$ cat config.mk
export PLATFORM = asap7
export DESIGN_NAME = fetch_sequencer_flat
export DESIGN_NICKNAME = d
export VERILOG_FILES = /design/src/rtl/fetch_pkg.sv /design/src/rtl/fetch_sequencer_if.sv /design/src/rtl/fetch_pc_reg.sv /design/src/rtl/fetch_sequencer.sv /design/src/flat_wrapper.sv
export SDC_FILE = /design/constraint.sdc
export NUM_CORES = 1
export LEC_CHECK = 0
export BUFFER_PORTS_ARGS = -buffer_cell BUFx2_ASAP7_75t_R
export CAP_MARGIN = 20
export CORE_ASPECT_RATIO = 1.5
export CORE_MARGIN = 0.75
export CORE_UTILIZATION = 36
export CORNER = BC
export CTS_CLUSTER_SIZE = 12
export DETAILED_ROUTE_END_ITERATION = 6
export PLACE_DENSITY = 0.68
export SYNTH_ARGS = -nofsm -noshare
export SYNTH_HDL_FRONTEND = slang
export SYNTH_SLANG_ARGS = --single-unit
export TNS_END_PERCENT = 10
$ cat constraint.sdc
# times in ps, capacitances in fF
create_clock -name clk -period 244 [get_ports clk]
set_clock_uncertainty 15 [all_clocks]
set_input_delay 0 -clock clk [delete_from_list [all_inputs] [get_ports clk]]
set_output_delay 0 -clock clk [all_outputs]
set_load 5 [all_outputs]
$ cat src/rtl/fetch_pkg.sv
// Shared types and constants for the instruction-fetch sequencer.
package fetch_pkg;

    typedef enum logic [2:0] {
        IDLE    = 3'd0,
        REQ     = 3'd1,
        WAIT    = 3'd2,
        PRESENT = 3'd3,
        FAULT   = 3'd4
    } fetch_state_t;

    typedef enum logic [1:0] {
        PC_HOLD = 2'd0,
        PC_STEP = 2'd1,
        PC_LOAD = 2'd2
    } pc_sel_t;

    localparam int unsigned  PC_INC           = 4;
    localparam logic [31:0]  DEFAULT_RESET_PC = 32'h0000_0000;

endpackage

$ cat src/rtl/fetch_sequencer_if.sv
// Instruction-memory request/response bus between the fetch sequencer and memory.
interface fetch_sequencer_if #(
    parameter int WIDTH = 32
);
    logic             imem_req_valid;
    logic             imem_req_ready;
    logic [WIDTH-1:0] imem_addr;
    logic             imem_resp_valid;
    logic [31:0]      imem_resp_data;

    modport master (
        output imem_req_valid,
        output imem_addr,
        input  imem_req_ready,
        input  imem_resp_valid,
        input  imem_resp_data
    );

    modport slave (
        input  imem_req_valid,
        input  imem_addr,
        output imem_req_ready,
        output imem_resp_valid,
        output imem_resp_data
    );
endinterface

$ cat src/rtl/fetch_pc_reg.sv
// Program counter register with hold / +4 / load-target next-PC selection.
module fetch_pc_reg
    import fetch_pkg::*;
#(
    parameter int               WIDTH    = 32,
    parameter logic [WIDTH-1:0] RESET_PC = WIDTH'(DEFAULT_RESET_PC)
) (
    input  logic             clk,
    input  logic             rst,
    input  pc_sel_t          i_sel,
    input  logic [WIDTH-1:0] i_target,
    output logic [WIDTH-1:0] o_pc
);

    logic [WIDTH-1:0] r_pc;

    // Increment wraps naturally modulo 2^WIDTH.
    always_ff @(posedge clk or negedge rst) begin
        if (!rst) begin
            r_pc <= RESET_PC;
        end else begin
            case (i_sel)
                PC_STEP: r_pc <= r_pc + WIDTH'(PC_INC);
                PC_LOAD: r_pc <= i_target;
                default: r_pc <= r_pc;
            endcase
        end
    end

    assign o_pc = r_pc;

endmodule

$ cat src/rtl/fetch_sequencer.sv
// Instruction-fetch sequencer: one outstanding imem request, redirect/stall handling.
// Optional macro MISALIGN_TRAP_EN: misaligned redirects trap into a sticky FAULT state.
module fetch_sequencer
    import fetch_pkg::*;
#(
    parameter int               WIDTH    = 32,
    parameter logic [WIDTH-1:0] RESET_PC = WIDTH'(DEFAULT_RESET_PC)
) (
    input  logic                 clk,
    input  logic                 rst,
    input  logic                 i_stall,
    input  logic                 i_redirect,
    input  logic [WIDTH-1:0]     i_redirect_target,
    fetch_sequencer_if.master    imem,
    output logic                 o_if_valid,
    output logic [31:0]          o_if_instr,
    output logic [WIDTH-1:0]     o_if_pc,
    output logic                 o_misalign
);

    fetch_state_t     r_state;
    logic             r_kill;
    logic             r_req_valid;
    logic             r_if_valid;
    logic [31:0]      r_if_instr;
    logic [WIDTH-1:0] r_if_pc;

    logic [WIDTH-1:0] w_pc;
    logic [WIDTH-1:0] w_target;
    logic             w_trap;
    logic             w_take_redirect;
    logic             w_accept_resp;
    pc_sel_t          w_pc_sel;

`ifdef MISALIGN_TRAP_EN
    logic r_misalign;

    assign w_target   = i_redirect_target;
    assign w_trap     = i_redirect && (i_redirect_target[1:0] != 2'b00) && (r_state != FAULT);
    assign o_misalign = r_misalign;
`else
    // Low address bits are dropped so the PC can never become misaligned.
    assign w_target   = {i_redirect_target[WIDTH-1:2], 2'b00};
    assign w_trap     = 1'b0;
    assign o_misalign = 1'b0;
`endif

    assign w_take_redirect = i_redirect && (r_state != FAULT) && !w_trap;
    assign w_accept_resp   = (r_state == WAIT) && imem.imem_resp_valid && !r_kill && !i_redirect;

    always_comb begin
        w_pc_sel = PC_HOLD;
        if (w_take_redirect) begin
            w_pc_sel = PC_LOAD;
        end else if (w_accept_resp) begin
            w_pc_sel = PC_STEP;
        end
    end

    fetch_pc_reg #(
        .WIDTH    (WIDTH),
        .RESET_PC (RESET_PC)
    ) u_pc_reg (
        .clk      (clk),
        .rst      (rst),
        .i_sel    (w_pc_sel),
        .i_target (w_target),
        .o_pc     (w_pc)
    );

    always_ff @(posedge clk or negedge rst) begin
        if (!rst) begin
            r_state     <= IDLE;
            r_kill      <= 1'b0;
            r_req_valid <= 1'b0;
            r_if_valid  <= 1'b0;
            r_if_instr  <= 32'h0;
            r_if_pc     <= RESET_PC;
`ifdef MISALIGN_TRAP_EN
            r_misalign  <= 1'b0;
`endif
        end else if (w_trap) begin
`ifdef MISALIGN_TRAP_EN
            r_misalign  <= 1'b1;
`endif
            r_state     <= FAULT;
            r_kill      <= 1'b0;
            r_req_valid <= 1'b0;
            r_if_valid  <= 1'b0;
        end else begin
            case (r_state)
                IDLE: begin
                    r_state     <= REQ;
                    r_req_valid <= 1'b1;
                end
                REQ: begin
                    if (imem.imem_req_ready) begin
                        r_state     <= WAIT;
                        r_req_valid <= 1'b0;
                        r_kill      <= i_redirect;
                    end
                end
                WAIT: begin
                    if (imem.imem_resp_valid) begin
                        if (r_kill || i_redirect) begin
                            r_kill      <= 1'b0;
                            r_state     <= REQ;
                            r_req_valid <= 1'b1;
                        end else begin
                            r_if_valid <= 1'b1;
                            r_if_instr <= imem.imem_resp_data;
                            r_if_pc    <= w_pc;
                            r_state    <= PRESENT;
                        end
                    end else if (i_redirect) begin
                        // Response still owed for the old address: mark it for discard.
                        r_kill <= 1'b1;
                    end
                end
                PRESENT: begin
                    if (i_redirect || !i_stall) begin
                        r_if_valid  <= 1'b0;
                        r_state     <= REQ;
                        r_req_valid <= 1'b1;
                    end
                end
                FAULT: begin
                    r_state <= FAULT;
                end
                default: begin
                    r_state <= IDLE;
                end
            endcase
        end
    end

    assign imem.imem_req_valid = r_req_valid;
    assign imem.imem_addr      = w_pc;
    assign o_if_valid          = r_if_valid;
    assign o_if_instr          = r_if_instr;
    assign o_if_pc             = r_if_pc;

endmodule

$ cat src/flat_wrapper.sv
// flat-port wrapper written by rule: the top's interface ports become plain ports
module fetch_sequencer_flat import fetch_pkg::*;
#(
    parameter int               WIDTH    = 32,
    parameter logic [WIDTH-1:0] RESET_PC = WIDTH'(DEFAULT_RESET_PC)
)
  (clk, rst, i_stall, i_redirect, i_redirect_target, o_if_valid, o_if_instr, o_if_pc, o_misalign, imem_imem_req_valid, imem_imem_addr, imem_imem_req_ready, imem_imem_resp_valid, imem_imem_resp_data);
  fetch_sequencer_if #(.WIDTH(WIDTH)) imem_i ();
  input  logic clk;
  input  logic rst;
  input  logic i_stall;
  input  logic i_redirect;
  input  logic [WIDTH-1:0] i_redirect_target;
  output logic o_if_valid;
  output logic [31:0] o_if_instr;
  output logic [WIDTH-1:0] o_if_pc;
  output logic o_misalign;
  output wire logic [$bits(imem_i.imem_req_valid)-1:0] imem_imem_req_valid;
  output wire logic [$bits(imem_i.imem_addr)-1:0] imem_imem_addr;
  input wire logic [$bits(imem_i.imem_req_ready)-1:0] imem_imem_req_ready;
  input wire logic [$bits(imem_i.imem_resp_valid)-1:0] imem_imem_resp_valid;
  input wire logic [$bits(imem_i.imem_resp_data)-1:0] imem_imem_resp_data;
  assign imem_imem_req_valid = imem_i.imem_req_valid;
  assign imem_imem_addr = imem_i.imem_addr;
  assign imem_i.imem_req_ready = imem_imem_req_ready;
  assign imem_i.imem_resp_valid = imem_imem_resp_valid;
  assign imem_i.imem_resp_data = imem_imem_resp_data;
  fetch_sequencer #(.WIDTH(WIDTH), .RESET_PC(RESET_PC)) u_core (.clk(clk), .rst(rst), .i_stall(i_stall), .i_redirect(i_redirect), .i_redirect_target(i_redirect_target), .imem(imem_i), .o_if_valid(o_if_valid), .o_if_instr(o_if_instr), .o_if_pc(o_if_pc), .o_misalign(o_misalign));
endmodule
-- Word-level counts from Yosys, hierarchy flattened
Cells that the tools add are included.
- $add $sub $neg: 1
- equality and inequality tests: 14
- multiplexer cells: 22
- bitwise gates (word level): 1
- reductions and logical operators: 19
- operators by type and width (cell ; count):
    $pmux 32 s2 ; 1
    $add 32x3->32 const B ; 1
    $pmux 3 s5 ; 1
    $mux 1 ; 12
    $mux 3 ; 3
    $ne 3x3->1 const B ; 3
    $ne 2x2->1 const B ; 4
    $reduce_and 4->1 ; 2
    $eq 3x2->1 const B ; 2
    $reduce_and 3->1 ; 2
    $reduce_bool 2->1 ; 3
    $reduce_and 5->1 ; 1
    $logic_and 1x1->1 ; 4
    $mux 2 ; 2
    $pmux 1 s2 ; 2
    $pmux 1 s4 ; 1
    $reduce_bool 4->1 ; 1
    $eq 3x1->1 const B ; 1
    $eq 3x3->1 const B ; 1
    $logic_not 1->1 ; 3
    $logic_not 3->1 ; 1
    $eq 2x1->1 const B ; 1
    $eq 2x2->1 const B ; 1
    $logic_or 1x1->1 ; 2
    other kinds (2) ; 2
- flip-flop bits (word level): 102
- output and inout bits: 99

-- Longest topological paths before layout
Gate-level depths: netlist (run 1).
- depth in word-level cells: 8
- depth in mapped cells: 7
- depth with buffers taken out: 5

-- Modules after synthesis
From an unflattened synthesis (run 1), not the netlist that was laid out.
- cells, all modules: 580
- area total of the unflattened synthesis: 81.779 um^2
- by module, submodules not included (module ; instances ; cells an instance ; area each (um^2) ; seq. area each (um^2)):
    fetch_sequencer ; 1 ; 322 ; 48.508 ; 26.536
    fetch_pc_reg ; 1 ; 258 ; 33.272 ; 12.131

-- Least setup slack after synthesis (run 1)
No wires, ideal clock.
- path kind: register -> register
- start: reg u_core.u_pc_reg.r_pc[2], in the netlist u_core.u_pc_reg.o_pc[2]
- end: reg u_core.u_pc_reg.r_pc[21], in the netlist u_core.u_pc_reg.o_pc[21]
- library setup time: 5.9 ps
- arrival: 214.7 ps
- slack: 8.4 ps
- stages on the path, launching flop included: 7
- path buffers: 1
- clock period less this slack: 235.6 ps
- path through: DFFASRHQNx1 > OR5x1 > BUFx6f > OR3x2 > OR3x1 > OR5x1 > OA211x2
- word-level cells in the longest chain between the ends: 2
- RTL lines (item ; RTL line ; text):
    from (decl) ; fetch_pc_reg.sv:15 ; logic [WIDTH-1:0] r_pc;
    from (signal assigned) ; fetch_pc_reg.sv:23 ; PC_STEP: r_pc <= r_pc + WIDTH'(PC_INC);
    from (signal assigned) ; fetch_pc_reg.sv:24 ; PC_LOAD: r_pc <= i_target;
    from (signal assigned) ; fetch_pc_reg.sv:25 ; default: r_pc <= r_pc;
    $add 32x3->32 ; fetch_pc_reg.sv:23 ;
    $pmux 32 s2 ; fetch_pc_reg.sv:22 ; case (i_sel)
No other way between the ends.
A chain may end at the register's enable or synchronous reset.

-- Final worst setup path (run 1)
- start: reg u_core.u_pc_reg.r_pc[6], in the netlist u_core.u_pc_reg.o_pc[6]
- end: reg u_core.u_pc_reg.r_pc[16], in the netlist u_core.u_pc_reg.o_pc[16]
Same word-level chain as after synthesis.

==> results of run 1 <==
[metal layers]
layer  track usage (%)  wire length [µm]  vias up  part of all wire (%)
M2                20.1               690     4006                    32
M5                3.23                96        0                   4.5
M7                   0                 0        -                     0
M3                22.1              1170      527                    54
M4                2.18               197      119                   9.2
M6                   0                 0        0                     0
M1                   -                 -     2863                     -
[power by group]
group	internal (µW)	switching (µW)	leakage [µW]	total, µW
registers	878	93.1	0.0112	972
clock network	161	206	0.00141	368
logic	690	891	0.0452	1580
total	1730	1190	0.0577	2920
[critical path, cell delays in order, from the launching register on]
cell and delay (ps):
DFFASRHQNx1 45, OR5x1 37, BUFx6f 17, OR4x1 45, BUFx3 24, OAI21x1 8
AO22x1 17, BUFx2 13
[logic make-up after synthesis]
logic type	after synthesis	synth area share [%]
and+or+nand+nor	156	19.0
buffers and inverters	149	10.4
AOI/OAI and AO/OA	135	19.2
DFF	98	49.5
xor gates and xnor gates	8	1.71
other	2	0.117
[worst max path at each step]
| stage | startpoint | to |
|---|---|---|
| final | u_core.u_pc_reg.o_pc[6] | u_core.u_pc_reg.o_pc[16] |
| after global routing | u_core.u_pc_reg.o_pc[6] | u_core.u_pc_reg.o_pc[16] |
| after CTS | u_core.u_pc_reg.o_pc[6] | u_core.u_pc_reg.o_pc[16] |
| after detailed placement | u_core.u_pc_reg.o_pc[6] | u_core.u_pc_reg.o_pc[21] |
| after global placement | u_core.u_pc_reg.o_pc[6] | u_core.u_pc_reg.o_pc[21] |
| after floorplan | u_core.u_pc_reg.o_pc[2] | u_core.u_pc_reg.o_pc[21] |
[timing repair]
action                                 in CTS  in global routing
setup endpoints to repair                   0                  0
endpoints found under the hold margin     165                 38
hold buffers                              192                 99
[placed cells by master (no fill, tap or decap), types with 22 or more instances in the layout]
master       Yosys  layout
AO21x1          54      54
BUFx3            1      30
AND3x1          43      43
OR4x1           22      22
OA21x2          34      34
DFFASRHQNx1     98      98
INVx1          109     109
BUFx2           38     454
OR3x1           45      45
TIEHIx1          1      98
[stage by stage]
step	instance area (µm²)	setup WS [ps]
2_1_floorplan	79.4	8.36
3_3_place_gp	95.6	12.9
3_5_place_dp	95.6	12.8
4_1_cts	111	10.8
5_1_grt	119	3.18
6_report	119	8.84
[area by class of cell]
class / instances / area, µm² / area share, %
clock buffer: 13 / 1.53 / 1.29
clock inverter: 3 / 0.248 / 0.209
inverter: 109 / 4.77 / 4.02
multi-input combinational: 299 / 30.0 / 25.3
sequential: 98 / 37.1 / 31.3
tap: 130 / 3.79 / 3.20
tie: 103 / 4.51 / 3.80
timing repair buffer: 489 / 36.6 / 30.9
[flip-flops by register name (all words and copies together), names as in the netlist]
name,flops
u_core.imem.imem_req_valid,1
u_core.o_if_instr,32
u_core.o_if_pc,30
u_core.o_if_valid,1
u_core.r_kill,1
u_core.r_state,3
u_core.u_pc_reg.o_pc,30
==> metrics.md, run 1 <==
| Metric | Value |
|---|---|
| Worst path required time | `around 270 ps` |
| Least-Margin Pin Slew | `113 ps` |
| Clock Path Buffers | `2` |
| Yosys top cell by area | `DFFASRHQNx1` |
| Leak | `just under 0.06 µW` |
| Vias in the first global route | `6,734` |
| Synth Area per Inst | `0.137 µm²` |
| # H-tree levels | `3` |
| Post-DP HPWL | `1390 µm` |
| Hold Crit Depth | `7` |
| Core Util, Final | `57.4%` |
| Yosys warns | `1` |
| Critical path startpoint category | `flop` |
| Normalized max-slew margin | `roughly 65%` |
| CTS buffer count | `9` |
| Hold WS | `0.537 ps` |
| Mapped Cells | `548` |
| Critical Path AT | `258 ps` |
| Tcrit/Tclk final | `96.4%` |
| Hold crit path type | `input port to flop` |
| DRT Pass-1 Iters | `6` |
| Hold path endpoint | `u_core.o_if_instr[7]` |
| Minimum clock period | `between 200 and 250 ps` |
| Worst-path fanout max | `8` |
| Highest ir drop seen on vdd | `roughly 5200 µV` |
| Drc violations | `0` |
| Sequential share of the synthesized area | `49.5%` |
| Dominant cells by area after synthesis | `DFFASRHQNx1, INVx1, AO21x1, OR3x1, AND3x1` |
| Share of cells above drive strength 1 | `51.0%` |
| Critical path endpoint category | `flop` |
| Via density per instance | `around 6.0` |
| Top cells by count, synth | `INVx1, DFFASRHQNx1, AO21x1` |
| Clock root buffer | `BUFx4` |
| Average wire per standard cell | `about 1.7 µm` |
| Commonest register cell after synthesis | `DFFASRHQNx1` |
| FF-to-FF setup slack | `9 ps` |
| Count of cell types in the netlist | `32` |
| CTS tree | `built` |
| Initial Util | `36.3%` |
| I/O Pins | `169` |
| Routed vias | `7,515` |
| Fill count | `1,080` |
| Largest net degree at the start of global routing | `57` |
| CTS clk-pin slew, worst paths | `24 ps` |
| DIE HEIGHT | `19.2 µm` |
| RD Place Congestion | `roughly 0.57` |
| Post-route antenna net violation count | `0` |
| RR Endpoint | `u_core.u_pc_reg.o_pc[16]` |
| Synth top area share | `49.5%` |
| R2R cell count | `7` |
| FF-to-FF Start | `u_core.u_pc_reg.o_pc[6]` |
| CP Class | `flop to flop` |
| Area Growth Syn to Fin | `58.1%` |
| Post-synth ARST share | `100%` |
| # setup viols final | `0` |
| Die ar. | `255 µm²` |
| Starting DRT DRC Count | `approximately 140` |
| Mapped cell area | `75.0 µm²` |
| First-pass GRT wire length | `approximately 3200 µm` |
| Overall power | `2920 µW` |
| N_diodes | `0` |
| Layout net count | `~1,200` |
| Status | `finished clean` |
| Worst-Skew Late Latency | `50 ps` |
| Max Clock Freq | `4250 MHz` |
| Pins over their slew limit | `0` |
| Number of max-cap violations | `0` |
| # placed instances | `937` |
| #FFs+latches synth | `98` |
| # clock sinks | `98` |
| Most numerous cell in the Yosys netlist | `INVx1` |
| Resize count post-CTS | `0` |
| Cell Pwr Density | `24,600 nW/µm²` |
| Layout Cells excl Fill | `1,244` |
| Final Hold Vio Count | `0` |
| Final WL | `2150 µm` |
| IO Port Bufs | `161` |
| Hold Crit Start | `imem_imem_resp_data[7]` |
| Sum Neg Setup Slack | `0 ps` |
| Rows | `65` |
| Core area | `just over 200 µm²` |
| RSZ-0062 raised after global routing | `false` |
| Chip Width | `around 13 µm` |
| Residual overflow from global routing | `0` |
| Overall routing resource usage | `9.82%` |
| Setup Buffers After CTS | `0` |
Power figures use the tool's default switching activity.
==> run 2: changes to the inputs <==
CORE_MARGIN = 1.5   (was 0.75)
==> run 2 against run 1 <==
Compared with the run above:
- the flow now finishes with violations (hold timing)
- wire length is 6.3% higher
- worst setup slack worse by 5.0 ps
- die area grew 20%
- sequential power is essentially flat
- global-route usage decreased by 1.2 points
- sequential share of layout area increased by 0.17 points
- critical path depth decreased by 2
- count of clock-buffer cells in the layout is 1 higher
- sequential cell count is the same
- utilization shrank 0.32 points
- non-clock buffer count shrank 6
- critical endpoint is now u_core.u_pc_reg.o_pc[26]
- highest routed layer unchanged
==> metrics.md, run 2 (same netlist as run 1, synthesis figures left out) <==
| Metric | Value |
|---|---|
| Status | `complete, but fails checks` |
| Failing checks | `hold timing` |
| Drc violations | `0` |
| Routed vias | `between 7,000 and 8,000` |
| Post-route antenna net violation count | `0` |
| # setup viols final | `0` |
| IO Port Bufs | `161` |
| Clock root buffer | `BUFx4` |
| First-pass GRT wire length | `3370 µm` |
| DIE HEIGHT | `20.7 µm` |
| Hold Crit Depth | `7` |
| Cell area after layout | `118 µm²` |
| Die ar. | `306 µm²` |
| Critical Path AT | `269 ps` |
| Rows | `65` |
| Commonest non-fill, non-tap cells in the layout | `BUFx2, INVx1, DFFASRHQNx1, TIEHIx1, AO21x1` |
| CTS buffer count | `9` |
| Minimum clock period | `240 ps` |
| R2R cell count | `5` |
| Highest ir drop seen on vdd | `5810 µV` |
| RR Endpoint | `u_core.u_pc_reg.o_pc[26]` |
| Overall routing resource usage | `8.57%` |
| Chip Width | `~15 µm` |
| CTS clk-pin slew, worst paths | `21 ps` |
| Max reg flops | `32` |
| Pins over their slew limit | `0` |
| Post-DP HPWL | `1540 µm` |
| Max Clock Freq | `4160 MHz` |
| Sum Neg Setup Slack | `0 ps` |
| # H-tree levels | `3` |
| Starting DRT DRC Count | `156` |
| CTS tree | `built` |
| Residual overflow from global routing | `0` |
| Critical path endpoint category | `flop` |
| Sequential share of power | `33.5%` |
| Core area | `just over 200 µm²` |
| Switch Pwr | `1180 µW` |
| Internal power | `~1700 µW` |
| Setup Buffers After CTS | `0` |
| Worst-path fanout max | `6` |
| Layout net count | `roughly 1,200` |
| Area Growth Syn to Fin | `57.2%` |
| Clock share of power | `12.5%` |
| Largest net degree at the start of global routing | `57` |
| Share of cells above drive strength 1 | `50.8%` |
| CP Class | `flop to flop` |
| RD Place Congestion | `0.563` |
| N_diodes | `0` |
| Final WL | `2290 µm` |
| Worst-Skew Late Latency | `between 50 and 60 ps` |
| CP endpoint | `u_core.u_pc_reg.o_pc[26]` |
| Via density per instance | `approximately 6.1` |
| FF-to-FF Start | `u_core.u_pc_reg.o_pc[4]` |
| Core Util, Final | `57.1%` |
| Cell Pwr Density | `approximately 25,000 nW/µm²` |
| Number of max-cap violations | `0` |
| Hold crit path type | `input port to flop` |
| Most common cell after layout, fill and taps aside | `BUFx2` |
| Clock Path Buffers | `2` |
| Final Hold Vio Count | `1` |
| Critical path startpoint | `u_core.u_pc_reg.o_pc[4]` |
| Overall power | `2910 µW` |
| Fill count | `1,109` |
| FF-to-FF setup slack | `4 ps` |
| DRT Pass-1 Iters | `4` |
| Critical path startpoint category | `flop` |
| Leak | `0.0571 µW` |
| Average wire per standard cell | `roughly 1.8 µm` |
| Tcrit/Tclk final | `98.4%` |
| Vias in the first global route | `6,674` |
| Hold WS | `-1.01 ps` |
| Initial Util | `36.3%` |
| Normalized max-slew margin | `roughly half` |
| Worst path required time | `273 ps` |
| Least-Margin Pin Slew | `164 ps` |
| Post-DP Area | `95.4 µm²` |
| Gate power share | `a little over half` |
| # clock sinks | `98` |
| Switching fraction of total power | `40.6%` |
| I/O Pins | `169` |
## run 2: final cells by class
cell class | count | area, µm² | area share, %
multi-input combinational | 299 | 30.0 | 25.4
clock buffer | 14 | 1.69 | 1.43
tap | 130 | 3.79 | 3.21
sequential | 98 | 37.1 | 31.5
inverter | 109 | 4.77 | 4.04
timing repair buffer | 483 | 35.9 | 30.5
clock inverter | 1 | 0.0875 | 0.0742
tie | 103 | 4.51 | 3.82
## run 2: worst max-delay path, cell delays in order, from the launching register on
cell	delay, ps
DFFASRHQNx1	45
OR5x1	49
OR3x2	40
OR4x1	36
AND2x2	18
AO222x2	29
## run 2: through the flow
step | hold WS, ps | worst slack (ps) | instances
after floorplan | -31.9 | 8.36 | 649
after global placement | 0.897 | 8.17 | 937
after detailed placement | 0.974 | 6.09 | 937
after CTS | -43.6 | 3.21 | 1144
after global routing | 0.138 | -0.814 | 1237
final | -1.01 | 3.82 | 1237
## run 2: how the worst min path moves through the flow
stage                                     start                    endpoint
final                      i_redirect_target[7]     u_core.u_pc_reg.o_pc[7]
after CTS                 i_redirect_target[30]    u_core.u_pc_reg.o_pc[30]
after global routing       i_redirect_target[7]     u_core.u_pc_reg.o_pc[7]
after detailed placement  i_redirect_target[17]    u_core.u_pc_reg.o_pc[17]
after global placement    i_redirect_target[16]    u_core.u_pc_reg.o_pc[16]
after floorplan                             rst  u_core.imem.imem_req_valid
## run 2: power by group through the flow
stage | clock, µW | sequential (µW) | combinational (µW)
after floorplan | 0 | 984 | 959
after global placement | 0 | 988 | 1340
after detailed placement | 0 | 992 | 1350
after CTS | 374 | 974 | 1530
after global routing | 387 | 987 | 1640
final | 365 | 975 | 1570
## run 2: repair_timing
action	in CTS	in global routing
hold buffers	192	93
hold endpoints to repair	165	131
gates resized for setup	0	1
endpoints found under the setup margin	0	3
## run 2: metal layers
metal	up-vias	track usage, %	wire length [µm]
M2	4119	17.6	751
M6	0	0	0
M1	2850	-	-
M4	105	2.43	216
M5	0	2.55	97
M3	499	18.9	1220
M7	-	0	0
==> run 3: changes to the inputs <==
PLACE_DENSITY = 0.66   (was 0.68)
clock period = 310 ps   (was 244 ps; I/O delays follow)
==> run 3 against run 2 <==
Compared with the run above:
- the run still ends with hold timing unresolved
- cell area decreased by 1.9%
- critical path type unchanged
- register-to-register slack improved by 23 ps
- sequential share of layout area increased by 0.61 points
- count of clock-buffer cells in the layout increased by 1
- critical path depth increased by 2
- sequential power decreased by 20%
- non-clock buffer count decreased by 23
- clock power decreased by 24%
- cell count decreased by 1.8%
- utilization decreased by 1.1 points
- maximum frequency decreased by 15%
- die area unchanged
==> metrics.md, run 3 (same netlist as run 1, synthesis figures left out) <==
| Metric | Value |
|---|---|
| Status | `complete, but fails checks` |
| Failing checks | `hold timing` |
| Vias in the first global route | `about 6,800` |
| Max stage delay cell, worst path | `DFFASRHQNx1` |
| Clock root buffer | `BUFx4` |
| Cell Pwr Density | `19,600 nW/µm²` |
| Layout Cells excl Fill | `1,215` |
| Sequential share of power | `34.4%` |
| Hold crit path type | `input port to flop` |
| DIE HEIGHT | `20.7 µm` |
| Die ar. | `306 µm²` |
| IO Port Bufs | `approximately 160` |
| Residual overflow from global routing | `0` |
| Least-Margin Pin Slew | `183 ps` |
| I/O Pins | `169` |
| First-pass GRT wire length | `between 3000 and 4000 µm` |
| Final Hold Vio Count | `1` |
| Clock Path Buffers | `2` |
| CP dominant cell by count | `BUFx2` |
| Critical path startpoint category | `flop` |
| Layout net count | `between 1,000 and 1,500` |
| CTS buffer count | `9` |
| Crit path buf inv count | `2` |
| Resize count post-CTS | `0` |
| DRT Pass-1 Iters | `4` |
| Number of max-cap violations | `0` |
| Hold WS | `-0.728 ps` |
| DRT M2 WL | `between 700 and 800 µm` |
| CTS tree | `built` |
| Most common cell after layout, fill and taps aside | `BUFx2` |
| Worst-path fanout max | `9` |
| Post-route antenna net violation count | `0` |
| Max Clock Freq | `3530 MHz` |
| Leak | `0.0546 µW` |
| Switching fraction of total power | `41.2%` |
| Internal power | `1330 µW` |
| Post-DP HPWL | `~1500 µm` |
| Max reg flops | `32` |
| Overall routing resource usage | `between 8 and 9%` |
| Normalized max-slew margin | `around 43%` |
| Clock share of power | `approximately 12%` |
| Worst path required time | `between 300 and 400 ps` |
| Initial Util | `~36%` |
| CP Cell Sequence | `OR5x1 -> OR4x1 -> NOR2x1 -> AO32x1 -> BUFx2 -> AO21x1 -> BUFx2` |
| Switch Pwr | `between 900 and 1000 µW` |
| CTS clk-pin slew, worst paths | `21 ps` |
| Minimum clock period | `283 ps` |
| Critical Path AT | `between 300 and 400 ps` |
| Setup Buffers After CTS | `0` |
| Pins over their slew limit | `0` |
| Gate power share | `53.4%` |
| Share of cells above drive strength 1 | `between 40% and 50%` |
| RSZ-0062 raised after global routing | `false` |
| Worst-Skew Late Latency | `51 ps` |
| WL M3 | `1200 µm` |
| Highest ir drop seen on vdd | `around 4800 µV` |
| # setup viols final | `0` |
| Tcrit/Tclk final | `91.4%` |
| Chip Width | `14.8 µm` |
| Drc violations | `0` |
| Commonest non-fill, non-tap cells in the layout | `BUFx2, INVx1, DFFASRHQNx1, TIEHIx1, AO21x1` |
| N_diodes | `0` |
| RD Place Congestion | `approximately 0.56` |
| Starting DRT DRC Count | `158` |
| Critical path endpoint category | `flop` |
| Largest net degree at the start of global routing | `47` |
| Average wire per standard cell | `1.89 µm` |
| Area Growth Syn to Fin | `54.3%` |
| # H-tree levels | `3` |
| Rows | `65` |
| Kind of cell adding the most delay to the critical path | `simple AND/OR/NAND/NOR gates` |
| Core area | `between 200 and 250 µm²` |
| Worst path max stage delay | `60 ps` |
| Final WL | `2290 µm` |
| Via density per instance | `about 6.2` |
| CP Class | `flop to flop` |
| Sum Neg Setup Slack | `0 ps` |
| # clock sinks | `98` |
| M4 routed WL | `230 µm` |
| Routed vias | `around 7,500` |
| # placed instances | `912` |
## run 3: changes by cell type in the layout (fill, tap and decap cells not counted), sizes merged
| cell | before | now |
|---|---|---|
| BUF | 497 | 475 |
## run 3: power by group through the flow
stage | Sequential, µW | Combinational [µW] | Clock [µW]
after floorplan | 775 | 755 | 0
after global placement | 790 | 1030 | 0
after detailed placement | 791 | 1030 | 0
after CTS | 778 | 1170 | 281
after global routing | 788 | 1260 | 293
final | 779 | 1210 | 276
## run 3: path summary, 6_finish.rpt
kind,start,end,slack [ps],depth (start not counted)
worst max register to register,u_core.u_pc_reg.o_pc[2],u_core.u_pc_reg.o_pc[30],27,7
worst min register to register,u_core.imem.imem_req_valid,u_core.imem.imem_req_valid,24,1
max in group asynchronous,rst,u_core.o_if_pc[18],219,6
worst min-delay path,i_redirect_target[8],u_core.u_pc_reg.o_pc[8],-0.7,7
min in group asynchronous,rst,u_core.r_state[0],7,7
worst max-delay path,u_core.u_pc_reg.o_pc[2],u_core.u_pc_reg.o_pc[30],27,7
## run 3: timing repair
item | CTS | global route
hold endpoints to repair | 111 | 80
hold buffers | 186 | 101
endpoints found under the setup margin | 0 | 0
## run 3: worst register-to-register path, stage by stage (launching register included)
cell and delay (ps):
DFFASRHQNx1 60, OR5x1 56, OR4x1 60, NOR2x1 25, AO32x1 20, BUFx2 14
AO21x1 10, BUFx2 13
## run 3: routing by layer
layer	part of all wire, %	track usage (%)
M6	0	0
M2	33	18.3
M5	4.9	3.60
M3	52	18.7
M4	10	2.01
M7	0	0
## run 3: through the flow
step / hold slack (ps) / util (%) / setup slack (ps) / area, µm² / total power (µW)
after global routing: 0.0608 / 56.0 / 23.6 / 116 / 2340
after CTS: -46.0 / 52.4 / 35.5 / 108 / 2230
after detailed placement: 0.707 / 45.1 / 50.7 / 93.1 / 1820
after floorplan: -31.9 / - / 74.4 / 79.4 / 1530
after global placement: 0.584 / 45.1 / 51.3 / 93.1 / 1810
final: -0.728 / 56.0 / 26.5 / 116 / 2270
## run 3: layout make-up
type                            count  area (µm²)
Sequential cell                    98        37.1
Clock inverter                      1       0.102
Multi-Input combinational cell    299        30.0
Fill cell                        1084        90.9
Timing Repair Buffer              460        33.8
Clock buffer                       15        1.56
Tap cell                          130        3.79
Inverter                          109        4.77
Tie cell                          103        4.51
